### src/rtl/spi_flash_pkg.sv
// Shared types and constants for the spi_flash Wishbone bridge.
//   bridge_state_t : bridge FSM states
//   WORD_BYTES     : bytes per flash word fetched by the bridge
package spi_flash_pkg;

  localparam int unsigned WORD_BYTES = 4;

  typedef enum logic [1:0] {
    IDLE     = 2'd0,
    FETCH    = 2'd1,
    PF_ISSUE = 2'd2,
    PF_WAIT  = 2'd3
  } bridge_state_t;

endpackage

### src/rtl/spi_flash_wb_bridge_if.sv
// Wishbone-classic bus bundle between a bus master and spi_flash_wb_bridge.
//   slave modport  : the bridge (samples cyc/stb/we/adr, drives dat/ack)
//   master modport : the requester
interface spi_flash_wb_bridge_if #(
  parameter int unsigned ADDR_WIDTH = 24
);

  logic                  wb_cyc_i;
  logic                  wb_stb_i;
  logic                  wb_we_i;
  logic [ADDR_WIDTH-1:0] wb_adr_i;
  logic [31:0]           wb_dat_o;
  logic                  wb_ack_o;

  modport slave (
    input  wb_cyc_i,
    input  wb_stb_i,
    input  wb_we_i,
    input  wb_adr_i,
    output wb_dat_o,
    output wb_ack_o
  );

  modport master (
    output wb_cyc_i,
    output wb_stb_i,
    output wb_we_i,
    output wb_adr_i,
    input  wb_dat_o,
    input  wb_ack_o
  );

endinterface

### src/rtl/spi_flash_wb_bridge.sv
// Read-only Wishbone-classic slave in front of spi_flash.
// Bus reads become single-word flash_strobe/flash_done transactions. A one-word buffer
// serves repeat reads, and (PREFETCH_EN) the next sequential word is fetched after every
// demand fill so linear fetch hits the controller's continuous-read path.
// Ports:
//   clk, reset         : clock, synchronous active-high reset
//   wb                 : Wishbone slave bundle (cyc/stb/we/adr in, dat/ack out)
//   flash_addr         : word-aligned address to spi_flash, held until flash_done
//   flash_strobe       : one-cycle transaction start
//   flash_data         : spi_flash read word
//   flash_done         : spi_flash completion pulse
//   flash_initialized  : spi_flash init complete; requests stall until set
module spi_flash_wb_bridge
  import spi_flash_pkg::*;
#(
  parameter int unsigned ADDR_WIDTH  = 24,
  parameter bit          PREFETCH_EN = 1'b1
) (
  input  logic                  clk,
  input  logic                  reset,
  spi_flash_wb_bridge_if.slave  wb,
  output logic [ADDR_WIDTH-1:0] flash_addr,
  output logic                  flash_strobe,
  input  logic [31:0]           flash_data,
  input  logic                  flash_done,
  input  logic                  flash_initialized
);

  localparam int unsigned WA = ADDR_WIDTH - 2;

  bridge_state_t   state_q, state_d;
  logic            buf_valid_q, buf_valid_d;
  logic [WA-1:0]   buf_addr_q, buf_addr_d;
  logic [31:0]     buf_data_q, buf_data_d;
  logic            ack_q, ack_d;
  logic [31:0]     dat_q, dat_d;
  logic [ADDR_WIDTH-1:0] flash_addr_q, flash_addr_d;
  logic            strobe_q, strobe_d;

  logic            req;
  logic [WA-1:0]   adr_w;
  logic [WA-1:0]   faddr_w;
  logic            hit;
  logic            top_word;
  logic [WA-1:0]   pf_w;
  logic            unused_adr_lsb;

  // Byte-lane bits carry no information for a word-wide read-only slave.
  assign unused_adr_lsb = ^wb.wb_adr_i[1:0];

  // Masking with ack_q keeps a classic master that still holds stb in the ack cycle
  // from being seen as a second request.
  assign req      = wb.wb_cyc_i & wb.wb_stb_i & ~ack_q & flash_initialized;
  assign adr_w    = wb.wb_adr_i[ADDR_WIDTH-1:2];
  assign faddr_w  = flash_addr_q[ADDR_WIDTH-1:2];
  assign hit      = buf_valid_q && (buf_addr_q == adr_w);
  assign top_word = &faddr_w;
  assign pf_w     = buf_addr_q + WA'(1);

  always_comb begin
    state_d      = state_q;
    buf_valid_d  = buf_valid_q;
    buf_addr_d   = buf_addr_q;
    buf_data_d   = buf_data_q;
    ack_d        = 1'b0;
    dat_d        = dat_q;
    flash_addr_d = flash_addr_q;
    strobe_d     = 1'b0;

    case (state_q)
      IDLE: begin
        if (req) begin
          if (wb.wb_we_i) begin
            ack_d = 1'b1;
            dat_d = 32'h0;
          end else if (hit) begin
            ack_d = 1'b1;
            dat_d = buf_data_q;
          end else begin
            strobe_d     = 1'b1;
            flash_addr_d = {adr_w, 2'b00};
            state_d      = FETCH;
          end
        end
      end

      FETCH: begin
        // The fill completes even if the master walked away; ack only a request that is
        // still the one being fetched. Anything else is re-evaluated from IDLE.
        if (flash_done) begin
          buf_data_d  = flash_data;
          buf_addr_d  = faddr_w;
          buf_valid_d = 1'b1;
          if (wb.wb_cyc_i && wb.wb_stb_i && !wb.wb_we_i && (adr_w == faddr_w)) begin
            ack_d = 1'b1;
            dat_d = flash_data;
          end
          state_d = (PREFETCH_EN && !top_word) ? PF_ISSUE : IDLE;
        end
      end

      PF_ISSUE: begin
        strobe_d     = 1'b1;
        flash_addr_d = {pf_w, 2'b00};
        state_d      = PF_WAIT;
      end

      PF_WAIT: begin
        // Requests are held until the prefetch lands; only a read of the prefetched word
        // is answered directly, the rest see the refreshed buffer from IDLE.
        if (flash_done) begin
          buf_data_d = flash_data;
          buf_addr_d = faddr_w;
          if (req && !wb.wb_we_i && (adr_w == faddr_w)) begin
            ack_d = 1'b1;
            dat_d = flash_data;
          end
          state_d = IDLE;
        end
      end

      default: state_d = IDLE;
    endcase
  end

  always_ff @(posedge clk) begin
    if (reset) begin
      state_q      <= IDLE;
      buf_valid_q  <= 1'b0;
      buf_addr_q   <= '0;
      buf_data_q   <= '0;
      ack_q        <= 1'b0;
      dat_q        <= '0;
      flash_addr_q <= '0;
      strobe_q     <= 1'b0;
    end else begin
      state_q      <= state_d;
      buf_valid_q  <= buf_valid_d;
      buf_addr_q   <= buf_addr_d;
      buf_data_q   <= buf_data_d;
      ack_q        <= ack_d;
      dat_q        <= dat_d;
      flash_addr_q <= flash_addr_d;
      strobe_q     <= strobe_d;
    end
  end

  assign wb.wb_ack_o  = ack_q;
  assign wb.wb_dat_o  = dat_q;
  assign flash_addr   = flash_addr_q;
  assign flash_strobe = strobe_q;

endmodule

### src/flat_wrapper.sv
// flat-port wrapper written by rule: the top's interface ports become plain ports
module spi_flash_wb_bridge_flat import spi_flash_pkg::*;
#(
  parameter int unsigned ADDR_WIDTH  = 24,
  parameter bit          PREFETCH_EN = 1'b1
)
  (clk, reset, flash_addr, flash_strobe, flash_data, flash_done, flash_initialized, wb_wb_cyc_i, wb_wb_stb_i, wb_wb_we_i, wb_wb_adr_i, wb_wb_dat_o, wb_wb_ack_o);
  spi_flash_wb_bridge_if #(.ADDR_WIDTH(ADDR_WIDTH)) wb_i ();
  input  logic clk;
  input  logic reset;
  output logic [ADDR_WIDTH-1:0] flash_addr;
  output logic flash_strobe;
  input  logic [31:0] flash_data;
  input  logic flash_done;
  input  logic flash_initialized;
  input wire logic [$bits(wb_i.wb_cyc_i)-1:0] wb_wb_cyc_i;
  input wire logic [$bits(wb_i.wb_stb_i)-1:0] wb_wb_stb_i;
  input wire logic [$bits(wb_i.wb_we_i)-1:0] wb_wb_we_i;
  input wire logic [$bits(wb_i.wb_adr_i)-1:0] wb_wb_adr_i;
  output wire logic [$bits(wb_i.wb_dat_o)-1:0] wb_wb_dat_o;
  output wire logic [$bits(wb_i.wb_ack_o)-1:0] wb_wb_ack_o;
  assign wb_i.wb_cyc_i = wb_wb_cyc_i;
  assign wb_i.wb_stb_i = wb_wb_stb_i;
  assign wb_i.wb_we_i = wb_wb_we_i;
  assign wb_i.wb_adr_i = wb_wb_adr_i;
  assign wb_wb_dat_o = wb_i.wb_dat_o;
  assign wb_wb_ack_o = wb_i.wb_ack_o;
  spi_flash_wb_bridge #(.ADDR_WIDTH(ADDR_WIDTH), .PREFETCH_EN(PREFETCH_EN)) u_core (.clk(clk), .reset(reset), .wb(wb_i), .flash_addr(flash_addr), .flash_strobe(flash_strobe), .flash_data(flash_data), .flash_done(flash_done), .flash_initialized(flash_initialized));
endmodule
### config.mk
export PLATFORM = ihp-sg13g2
export DESIGN_NAME = spi_flash_wb_bridge_flat
export DESIGN_NICKNAME = d
export VERILOG_FILES = /design/src/rtl/spi_flash_pkg.sv /design/src/rtl/spi_flash_wb_bridge_if.sv /design/src/rtl/spi_flash_wb_bridge.sv /design/src/flat_wrapper.sv
export SDC_FILE = /design/constraint.sdc
export NUM_CORES = 1
export LEC_CHECK = 0
export BUFFER_PORTS_ARGS = -buffer_cell sg13g2_buf_2
export CAP_MARGIN = 5
export CELL_PAD_IN_SITES_DETAIL_PLACEMENT = 1
export CELL_PAD_IN_SITES_GLOBAL_PLACEMENT = 2
export CORE_UTILIZATION = 40
export DETAILED_ROUTE_END_ITERATION = 6
export PLACE_DENSITY = 0.89
export RECOVER_POWER = 25
export SETUP_SLACK_MARGIN = 0.15
export SLEW_MARGIN = 20
export SYNTH_ARGS = -nofsm -noshare
export SYNTH_HDL_FRONTEND = slang
export SYNTH_SLANG_ARGS = --single-unit
### constraint.sdc
create_clock -name clk -period 1.95 [get_ports clk]
set_input_delay 0.2925 -clock clk [delete_from_list [all_inputs] [get_ports clk]]
set_output_delay 0.2925 -clock clk [all_outputs]
set_load 0.02 [all_outputs]
### ihp-sg13g2_excerpts/config.mk
# Some lines of ihp-sg13g2/config.mk
# The design's config.mk overrides what is set with ?=.
export DONT_USE_CELLS += \
sg13g2_lgcp_1 \
sg13g2_sighold \
sg13g2_slgcp_1 \
sg13g2_dfrbp_2
export CORE_MARGIN ?= 17.5
export PLACE_DENSITY ?= 0.65
export MIN_ROUTING_LAYER    ?= Metal2
export MAX_ROUTING_LAYER    ?= Metal5
### ihp-sg13g2_excerpts/tech.lef
# Some lines of ihp-sg13g2/lef/sg13g2_tech.lef
LAYER Metal1
  TYPE ROUTING ;
  DIRECTION HORIZONTAL ;
  PITCH 0.42 ;
  WIDTH 0.16 ;
END Metal1
LAYER Metal2
  TYPE ROUTING ;
  DIRECTION VERTICAL ;
  PITCH 0.48 ;
  WIDTH 0.20 ;
END Metal2
LAYER Metal3
  TYPE ROUTING ;
  DIRECTION HORIZONTAL ;
  PITCH 0.42 ;
  WIDTH 0.20 ;
END Metal3
LAYER Metal4
  TYPE ROUTING ;
  DIRECTION VERTICAL ;
  PITCH 0.48 ;
  WIDTH 0.20 ;
END Metal4
LAYER Metal5
  TYPE ROUTING ;
  DIRECTION HORIZONTAL ;
  PITCH 0.42 ;
  WIDTH 0.20 ;
END Metal5
# Some lines of ihp-sg13g2/lef/sg13g2_stdcell.lef
SITE CoreSite
  CLASS CORE ;
  SIZE 0.48 BY 3.78 ;
END CoreSite
### ihp-sg13g2_excerpts/setRC.tcl
# Some lines of ihp-sg13g2/setRC.tcl
# Resistance in kohm and capacitance in pF, per um of wire. Final timing uses extracted values instead.
set_layer_rc -layer Metal2 -resistance 2.53519E-03 -capacitance 1.69121E-04
set_layer_rc -layer Metal3 -resistance 1.54329E-03 -capacitance 1.82832E-04
set_layer_rc -layer Metal4 -resistance 6.31424E-04 -capacitance 1.66454E-04
set_layer_rc -layer Metal5 -resistance 6.84051E-04 -capacitance 8.57431E-05
set_wire_rc -signal -resistance 2.07259E-03 -capacitance 1.73072E-04
set_wire_rc -clock -resistance 2.48603E-03 -capacitance 1.44812E-04
### ihp-sg13g2_excerpts/cells.lib
/* An excerpt, not the whole library; the values are those that the flow read. It holds, for a
   selection of cell families, the type with the most total area after synthesis. Some cells of the
   worst setup path after synthesis are included. Some of that path's arcs have their delay table,
   with only the index points near the path's slews and loads. Of an arc's conditions, only those
   that set its delay on the path are kept. Other cells, attributes and tables are omitted. */
/* ihp-sg13g2/lib/sg13g2_stdcell_typ_1p20V_25C.lib */
library (sg13g2_stdcell_typ_1p20V_25C) {
  delay_model : table_lookup;
  capacitive_load_unit (1,pf);
  leakage_power_unit : "1pW";
  time_unit : "1ns";
  voltage_unit : "1V";
  input_threshold_pct_fall : 50;
  input_threshold_pct_rise : 50;
  nom_temperature : 25;
  nom_voltage : 1.2;
  output_threshold_pct_fall : 50;
  output_threshold_pct_rise : 50;
  slew_lower_threshold_pct_fall : 20;
  slew_lower_threshold_pct_rise : 20;
  slew_upper_threshold_pct_fall : 80;
  slew_upper_threshold_pct_rise : 80;
  operating_conditions (sg13g2_stdcell_typ_1p20V_25C) {
    process : 1;
    temperature : 25;
    voltage : 1.2;
  }
  lu_table_template (TIMING_DELAY_7x7ds1) {
    variable_1 : input_net_transition;
    variable_2 : total_output_net_capacitance;
  }
  cell (sg13g2_a21oi_1) {
    area : 9.072;
    cell_leakage_power : 114.477;
    pin (Y) {
      direction : "output";
      function : "!((A1*A2)+B1)";
    }
    pin (A1) {
      direction : "input";
      capacitance : 0.00301392;
    }
    pin (A2) {
      direction : "input";
      capacitance : 0.00304949;
    }
    pin (B1) {
      direction : "input";
      capacitance : 0.00287829;
    }
  }
  cell (sg13g2_buf_4) {
    area : 14.5152;
    pin (X) {
      direction : "output";
      function : "A";
      timing () {
        related_pin : "A";
        timing_sense : positive_unate;
        timing_type : combinational;
        cell_fall (TIMING_DELAY_7x7ds1) {
          index_1 ("0.0186, 0.0966");
          index_2 ("0.001, 0.0936, 0.156");
          values ( \
            "0.0624446, 0.126646, 0.162059", \
            "0.0998451, 0.165055, 0.200625" \
          );
        }
      }
    }
    pin (A) {
      direction : "input";
      capacitance : 0.00370215;
    }
  }
  cell (sg13g2_dfrbpq_1) {
    area : 48.9888;
    cell_leakage_power : 510.516;
    pin (Q) {
      direction : "output";
      function : "IQ";
    }
    pin (CLK) {
      direction : "input";
      capacitance : 0.00276968;
    }
    pin (D) {
      direction : "input";
      capacitance : 0.00141962;
    }
    pin (RESET_B) {
      direction : "input";
      capacitance : 0.00508666;
    }
    ff (IQ,IQN) {
      clear : "RESET_B'";
      clocked_on : "CLK";
      next_state : "D";
    }
  }
  cell (sg13g2_mux2_1) {
    area : 18.144;
    pin (X) {
      direction : "output";
      function : "(!S*A0)+(S*A1)";
      timing () {
        related_pin : "S";
        timing_sense : negative_unate;
        timing_type : combinational;
        when : "(A0 * !A1)";
        cell_rise (TIMING_DELAY_7x7ds1) {
          index_1 ("0.0186, 0.0966");
          index_2 ("0.001, 0.0234, 0.039");
          values ( \
            "0.115562, 0.184804, 0.228487", \
            "0.148863, 0.218209, 0.261906" \
          );
        }
      }
    }
    pin (A0) {
      direction : "input";
      capacitance : 0.00278055;
    }
    pin (A1) {
      direction : "input";
      capacitance : 0.00288461;
    }
    pin (S) {
      direction : "input";
      capacitance : 0.00505031;
    }
  }
  cell (sg13g2_nand2_1) {
    area : 7.2576;
    cell_leakage_power : 81.2456;
    pin (Y) {
      direction : "output";
      function : "!(A*B)";
    }
    pin (A) {
      direction : "input";
      capacitance : 0.00288593;
    }
    pin (B) {
      direction : "input";
      capacitance : 0.00297812;
    }
  }
  cell (sg13g2_nor4_1) {
    area : 10.8864;
    pin (Y) {
      direction : "output";
      function : "!(A+B+C+D)";
      timing () {
        related_pin : "A";
        timing_sense : negative_unate;
        timing_type : combinational;
        cell_rise (TIMING_DELAY_7x7ds1) {
          index_1 ("0.0966, 0.174");
          index_2 ("0.001, 0.0234");
          values ( \
            "0.141161, 0.408673", \
            "0.158012, 0.427982" \
          );
        }
      }
    }
    pin (A) {
      direction : "input";
      capacitance : 0.00298675;
    }
    pin (B) {
      direction : "input";
      capacitance : 0.003003;
    }
    pin (C) {
      direction : "input";
      capacitance : 0.00297233;
    }
    pin (D) {
      direction : "input";
      capacitance : 0.00283259;
    }
  }
  cell (sg13g2_xnor2_1) {
    area : 14.5152;
    pin (Y) {
      direction : "output";
      function : "!(A^B)";
      timing () {
        related_pin : "B";
        timing_sense : positive_unate;
        timing_type : combinational;
        when : "A";
        cell_rise (TIMING_DELAY_7x7ds1) {
          index_1 ("0.0186, 0.0966");
          index_2 ("0.001, 0.0234");
          values ( \
            "0.0680719, 0.134896", \
            "0.100331, 0.168662" \
          );
        }
      }
    }
    pin (A) {
      direction : "input";
      capacitance : 0.00562179;
    }
    pin (B) {
      direction : "input";
      capacitance : 0.00508831;
    }
  }
}
## Yosys cells after proc, flatten, opt, wreduce, memory -nomap -nowiden

Index checks and enable logic that the tools add are counted.

- Equal/unequal tests: 13
- Add/sub/neg operators: 1
- Reduce and logical (&&, ||, !) cells: 17
- Muxes and demuxes: 31
- Bitwise gates (word level): 4

Operators by type and width:

| operator | count |
|---|---|
| 32-bit 2-to-1 mux | 7 |
| 32-bit one-hot mux with 3 select lines | 1 |
| 24-bit 2-to-1 mux | 3 |
| 24-bit one-hot mux with 2 select lines | 1 |
| 22-bit equality test | 2 |
| 22-bit by 1-bit adder with 22-bit output (second input constant) | 1 |
| 22-bit AND reduction | 1 |
| 2-bit 2-to-1 mux | 6 |
| 1-bit 2-to-1 mux | 10 |
| 2-bit inequality test (second input constant) | 4 |
| 2-bit one-hot mux with 4 select lines | 1 |
| 7-bit AND reduction | 1 |
| 1-bit logical AND | 6 |
| 2-bit by 1-bit inequality test with 1-bit output (second input constant) | 3 |
| 5-bit AND reduction | 1 |
| 2-bit equality test (second input constant) | 2 |
| 2-bit AND reduction | 2 |
| 4-bit AND reduction | 1 |
| 1-bit AND | 3 |
| 3-bit by 2-bit inequality test with 1-bit output (second input constant) | 1 |
| 1-bit one-hot mux with 3 select lines | 1 |
| 3-bit nonzero test | 1 |
| 2-bit by 1-bit equality test with 1-bit output (second input constant) | 1 |
| 2-bit logical NOT | 1 |
| 5 further kinds | 5 |

- Output and inout bits: 58
- Register bits: 115
- Word-level logic and storage cells: 74

## Longest topological paths before layout

- Depth in word-level cells: 8
- Mapped depth: 9
- Mapped depth without buffers: 6

## Worst setup path after synthesis

Ideal clock, no wire load.

- Path type: input to register
- Start point: in wb_wb_adr_i[16]
- End point: reg u_core.dat_q[0], in the netlist u_core.wb.wb_dat_o[0]
- Slack: 0.657 ns
- Cell stages on the path: 8
- Arrival: 1.175 ns
- Path through: xnor2_1 nand3_1 nor4_1 nand4_1 nor2b_1 buf_4 buf_4 mux2_1

- Longest elaborated chain between the ends: 4
- Elaborated cells on any way between the ends: 9

Ends and longest elaborated chain:

| what | line | text |
|---|---|---|
| start: declaration | flat_wrapper.sv:19 | `input wire logic [$bits(wb_i.wb_adr_i)-1:0] wb_wb_adr_i;` |
| 22-bit equality test, on equally long branches | spi_flash_wb_bridge.sv:56, spi_flash_wb_bridge.sv:94, spi_flash_wb_bridge.sv:114 |  |
| 1-bit logical AND, on equally long branches | spi_flash_wb_bridge.sv:56, spi_flash_wb_bridge.sv:94, spi_flash_wb_bridge.sv:114 |  |
| 3-bit by 2-bit inequality test with 1-bit output (no line) / 2-bit by 1-bit inequality test with 1-bit output (equally long branches) | n/a |  |
| 7-bit AND reduction (no line) * | n/a |  |
| end signal: assignment | spi_flash_wb_bridge.sv:142 | `dat_q <= dat_d;` |
| end: declaration | spi_flash_wb_bridge.sv:36 | `logic [31:0] dat_q, dat_d;` |

Every way passes the cells marked *; elsewhere a longest branch is shown, timed or not.
A chain may end at the register's enable or synchronous reset.

## Worst setup path after layout

- Start point: reg u_core.buf_addr_q[9]
- End point: reg u_core.flash_addr_q[15], in the netlist u_core.flash_addr[15]

- Longest elaborated chain between the ends: 4
- Elaborated cells on any way between the ends: 6

Ends and longest elaborated chain:

| what | line | text |
|---|---|---|
| start: declaration | spi_flash_wb_bridge.sv:33 | `logic [WA-1:0] buf_addr_q, buf_addr_d;` |
| start signal: assignment | spi_flash_wb_bridge.sv:139 | `buf_addr_q <= buf_addr_d;` |
| branches (longest 4 deep; another with 22-bit by 1-bit adder with 22-bit output) | n/a |  |
| end signal: assignment | spi_flash_wb_bridge.sv:143 | `flash_addr_q <= flash_addr_d;` |
| end: declaration | spi_flash_wb_bridge.sv:37 | `logic [ADDR_WIDTH-1:0] flash_addr_q, flash_addr_d;` |

Parallel ways; which one is timed is not known.

## The excerpt's cells in the synthesized netlist

Cells by type:

| cell type | count | area (um2) |
|---|---|---|
| dfrbpq_1 | 113 | 5,535.7 |
| a21oi_1 | 107 | 970.7 |
| nand2_1 | 121 | 878.2 |
| mux2_1 | 33 | 598.8 |
| xnor2_1 | 36 | 522.5 |
| buf_4 | 9 | 130.6 |
| nor4_1 | 10 | 108.9 |
| other types (24) | 342 | 3,276.2 |
| total | 771 | 12,021.6 |

## Slew, load and delay along the worst setup path after synthesis

Ideal clock, no wire load.

- Path type: input to register
- Input arrival: 0.2925 ns

Arc by arc:

| cell type | pins | edges | slew at the input (ns) | load (pF) | arc delay (ns) | arrival at the output (ns) |
|---|---|---|---|---|---|---|
| xnor2_1 | B -> Y | rise -> rise | 0.0000 | 0.0031 | 0.0666 | 0.3591 |
| nand3_1 | C -> Y | rise -> fall | 0.0611 | 0.0087 | 0.1185 | 0.4776 |
| nor4_1 | A -> Y | fall -> rise | 0.0968 | 0.0031 | 0.1667 | 0.6444 |
| nand4_1 | C -> Y | rise -> fall | 0.1196 | 0.0022 | 0.1204 | 0.7648 |
| nor2b_1 | B_N -> Y | fall -> fall | 0.0759 | 0.0036 | 0.0897 | 0.8544 |
| buf_4 | A -> X | fall -> fall | 0.0298 | 0.0256 | 0.0849 | 0.9394 |
| buf_4 | A -> X | fall -> fall | 0.0346 | 0.0500 | 0.1042 | 1.0436 |
| mux2_1 | S -> X | fall -> rise | 0.0524 | 0.0014 | 0.1312 | 1.1749 |

- Arrival: 1.1749 ns
- Data required time: 1.8319 ns
- Slack: 0.6570 ns

==> impl_metrics.env <==
export IMPL_outcome="finished, violations left"
export IMPL_violations="max-fanout violations"
export IMPL_yosysUniqueCellTypes=31
export IMPL_wl_metal4_um=304
export IMPL_crit_required_ps=2170
export IMPL_grt_pass1_vias=6477
export IMPL_gp_congestion=0.504
export IMPL_path_clk_slew_ps=30
export IMPL_die_h_um=208
export IMPL_dominantRegCellSynth="dfrbpq_1"
export IMPL_criticalPathCategory="flop to flop"
export IMPL_drv_fanout=1
export IMPL_wl_metal3_mm=13.0
export IMPL_n_fill_cell=2079
export IMPL_cts_tree="done"
export IMPL_htree_levels=5
export IMPL_p_per_area_mw_per_mm2=452
export IMPL_hold_class="primary input to flop"
export IMPL_max_freq_ghz=0.610
export IMPL_dp_hpwl_mm=21.6
export IMPL_tns_ps=0
export IMPL_dp_cells=1014
export IMPL_drt_vias_per_instance=5.43
export IMPL_n_antenna_cell=0
export IMPL_synthCells=771
export IMPL_leakage_nw=850
export IMPL_ys_seq_elements=113
export IMPL_crit_fanout=8
export IMPL_critPathLaunch="u_core.buf_addr_q[9]$_SDFFE_PP0P_"
export IMPL_rsz0062_at_grt="false"
export IMPL_cap_violations=0
export IMPL_final_area_mm2=0.0153
export IMPL_cts_buffer_depth=3
export IMPL_synth_simple_area_share_pct=22.6
export IMPL_finalCritPeriodShare_pct=84.1
export IMPL_initialDrtViolationCount=296
export IMPL_yosys_mux_area_fraction_pct=4.98
export IMPL_crit_arrival_ps=1860
export IMPL_final_nets=1132
export IMPL_timing_rr_start="u_core.buf_addr_q[9]$_SDFFE_PP0P_"
export IMPL_combinationalPowerShare_pct=4.3
export IMPL_place_area_mm2=0.0138
export IMPL_drtAntennaViolNets=0
export IMPL_synth_xor_area_share_pct=7.37
export IMPL_endpoint_kind="flop"
export IMPL_final_common_cell="buf_1"
export IMPL_clkPwrFrac_pct=49.5
export IMPL_fp_dieArea_mm2=0.0434
export IMPL_wire_per_inst_um=25.5
export IMPL_switching_share_pct=17.1
export IMPL_intPower_mw=5.74
export IMPL_clock_skew_ps=5.48
export IMPL_hold_depth=3
export IMPL_grt_max_degree=17
export IMPL_instances_no_fill=1082
export IMPL_hold_violations=0
export IMPL_die_w_um=208
export IMPL_synth_comb_area_leader="simple AND/OR/NAND/NOR gates"
export IMPL_period_needed_ps=1640
export IMPL_clock_latency_ps=370
export IMPL_path_cells="xnor2_1, nand4_1, nor4_2, buf_1, a21o_2, buf_2, nor3_1, nor4_1"
export IMPL_port_buffers=116
export IMPL_setup_violations=0
export IMPL_ys_seq_area_share_pct=46.0
export IMPL_overflow=0
export IMPL_hp_start="flash_data[4]"
export IMPL_slowest_stage="dfrbpq_1"
export IMPL_syn2layout_area_growth_pct=27.4
export IMPL_relSlewSlack_pct=86.6
export IMPL_reg2reg_depth=8
export IMPL_slew_viol_final=0
export IMPL_grt_pass1_wl_mm=43.5
export IMPL_coreArea_mm2=0.0294
export IMPL_drc=0
export IMPL_final_cell_mix="buf_1, nand2_1, dfrbpq_1, tiehi, a21oi_1"
export IMPL_drtPass1Iterations=4
export IMPL_peakVddDrop_mv=8.43
export IMPL_clkSinkCount=113
export IMPL_start_util_pct=40.9
export IMPL_p_seq_share_pct=46.2
export IMPL_antenna_found_initial=0
export IMPL_critical_path_max_stage_delay_ps=260
export IMPL_switching_power_mw=1.18
export IMPL_cts_buffers=49
export IMPL_wl_metal2_mm=14.3
export IMPL_finalWirelength_mm=27.6
export IMPL_worstMarginPinSlew_ps=336
export IMPL_drive_gt1_share_pct=12.8
export IMPL_cts_root_buf="buf_8"
export IMPL_io_pins=121
export IMPL_row_count=45
export IMPL_postSynthAreaPerCell_um2=15.6
export IMPL_n_tap_cell=0
export IMPL_vias=5878
export IMPL_start_kind="flop"
export IMPL_synth_compound_area_share_pct=10.9
export IMPL_syn_area_mm2=0.0120
export IMPL_track_usage_pct=8.73
export IMPL_ys_warn_count=1
-- cells in the mapped netlist, types with 3 or more instances --
master	n	area [µm²]
buf_2	5	45.4
a21o_1	4	50.8
buf_4	9	131
a22oi_1	15	163
nor3_1	42	381
and4_1	3	43.5
nor2b_1	34	308
nor2_1	43	312
a221oi_1	3	43.5
o21ai_1	4	36.3
nand2_1	121	878
inv_1	38	207
nor4_2	5	109
nor4_1	10	109
a21oi_1	107	971
mux2_1	33	599
and2_1	6	54.4
nand2b_1	6	54.4
nand4_1	16	174
buf_8	10	236
buf_1	47	341
nand3_1	28	254
xnor2_1	36	523
dfrbpq_1	113	5540
xor2_1	25	363
-- layout make-up --
class	instances	area (µm²)	share of cell area, %
Tie cell	115	835	5.45
Clock buffer	49	1500	9.82
Clock inverter	15	81.6	0.533
Timing Repair Buffer	205	1640	10.7
Multi-Input combinational cell	547	5510	36.0
Sequential cell	113	5540	36.1
Inverter	38	207	1.35
-- worst max-delay path, delay by kind of cell, from the launching register on --
family | cells | cell delay, ps
xor+xnor | 1 | 170
flops | 1 | 260
simple gates | 4 | 630
compound gates | 1 | 160
buf+inv | 2 | 280
-- path summary, 6_finish.rpt --
path	to	slack, ps
max	u_core.flash_addr[15]$_SDFFE_PP0P_	310
min	u_core.buf_data_q[4]$_SDFFE_PP0P_	100
max reg2reg	u_core.flash_addr[15]$_SDFFE_PP0P_	310
min reg2reg	u_core.buf_data_q[25]$_SDFFE_PP0P_	290
-- cells by family (layout without fill, tap and decap cells) --
group,count (synthesis),in the layout
flops,113,113
mux,33,33
compound gates,136,136
other cells,2,115
xor+xnor,61,61
buf+inv,109,307
simple gates,317,317
-- power by group through the flow --
| stage | logic [mW] | registers, mW | clock network [mW] |
|---|---|---|---|
| final | 0.295 | 3.20 | 3.43 |
| after global routing | 0.329 | 3.20 | 3.60 |
| after CTS | 0.293 | 3.20 | 3.46 |
| after detailed placement | 0.290 | 3.22 | 0 |
| after global placement | 0.289 | 3.22 | 0 |
| after floorplan | 0.159 | 3.22 | 0 |
-- flip-flops by register name, indices dropped and copies added, names as in the netlist --
register and count:
u_core.buf_data_q 32, u_core.wb.wb_dat_o 32, u_core.buf_addr_q 22, u_core.flash_addr 22
u_core.state_q 2, u_core.buf_valid_q 1, u_core.flash_strobe 1, u_core.wb.wb_ack_o 1
-- repair_timing --
action | CTS | global route
setup buffers | 0 | 4
hold buffers | 0 | 0
gates resized for setup | 0 | 1
endpoints found under the setup margin | 0 | 8
-- through the flow --
stage                     worst slack (ps)  hold slack [ps]  total power, mW  util [%]
after floorplan                        657              278             3.38         -
after global placement                 191              286             3.51      46.9
after detailed placement               182              290             3.51      46.9
after CTS                              249             80.2             6.95      52.3
after global routing                   133             82.2             7.13      52.1
final                                  311              103             6.92      52.1
-- routing by layer --
metal,track usage [%],vias up,share of wire [%]
Metal5,0,-,0
Metal4,0,0,1.1
Metal3,14.7,59,47
Metal2,20.8,2651,52
Metal1,-,3168,-
Note: power is estimated with default switching activity, not from simulation.
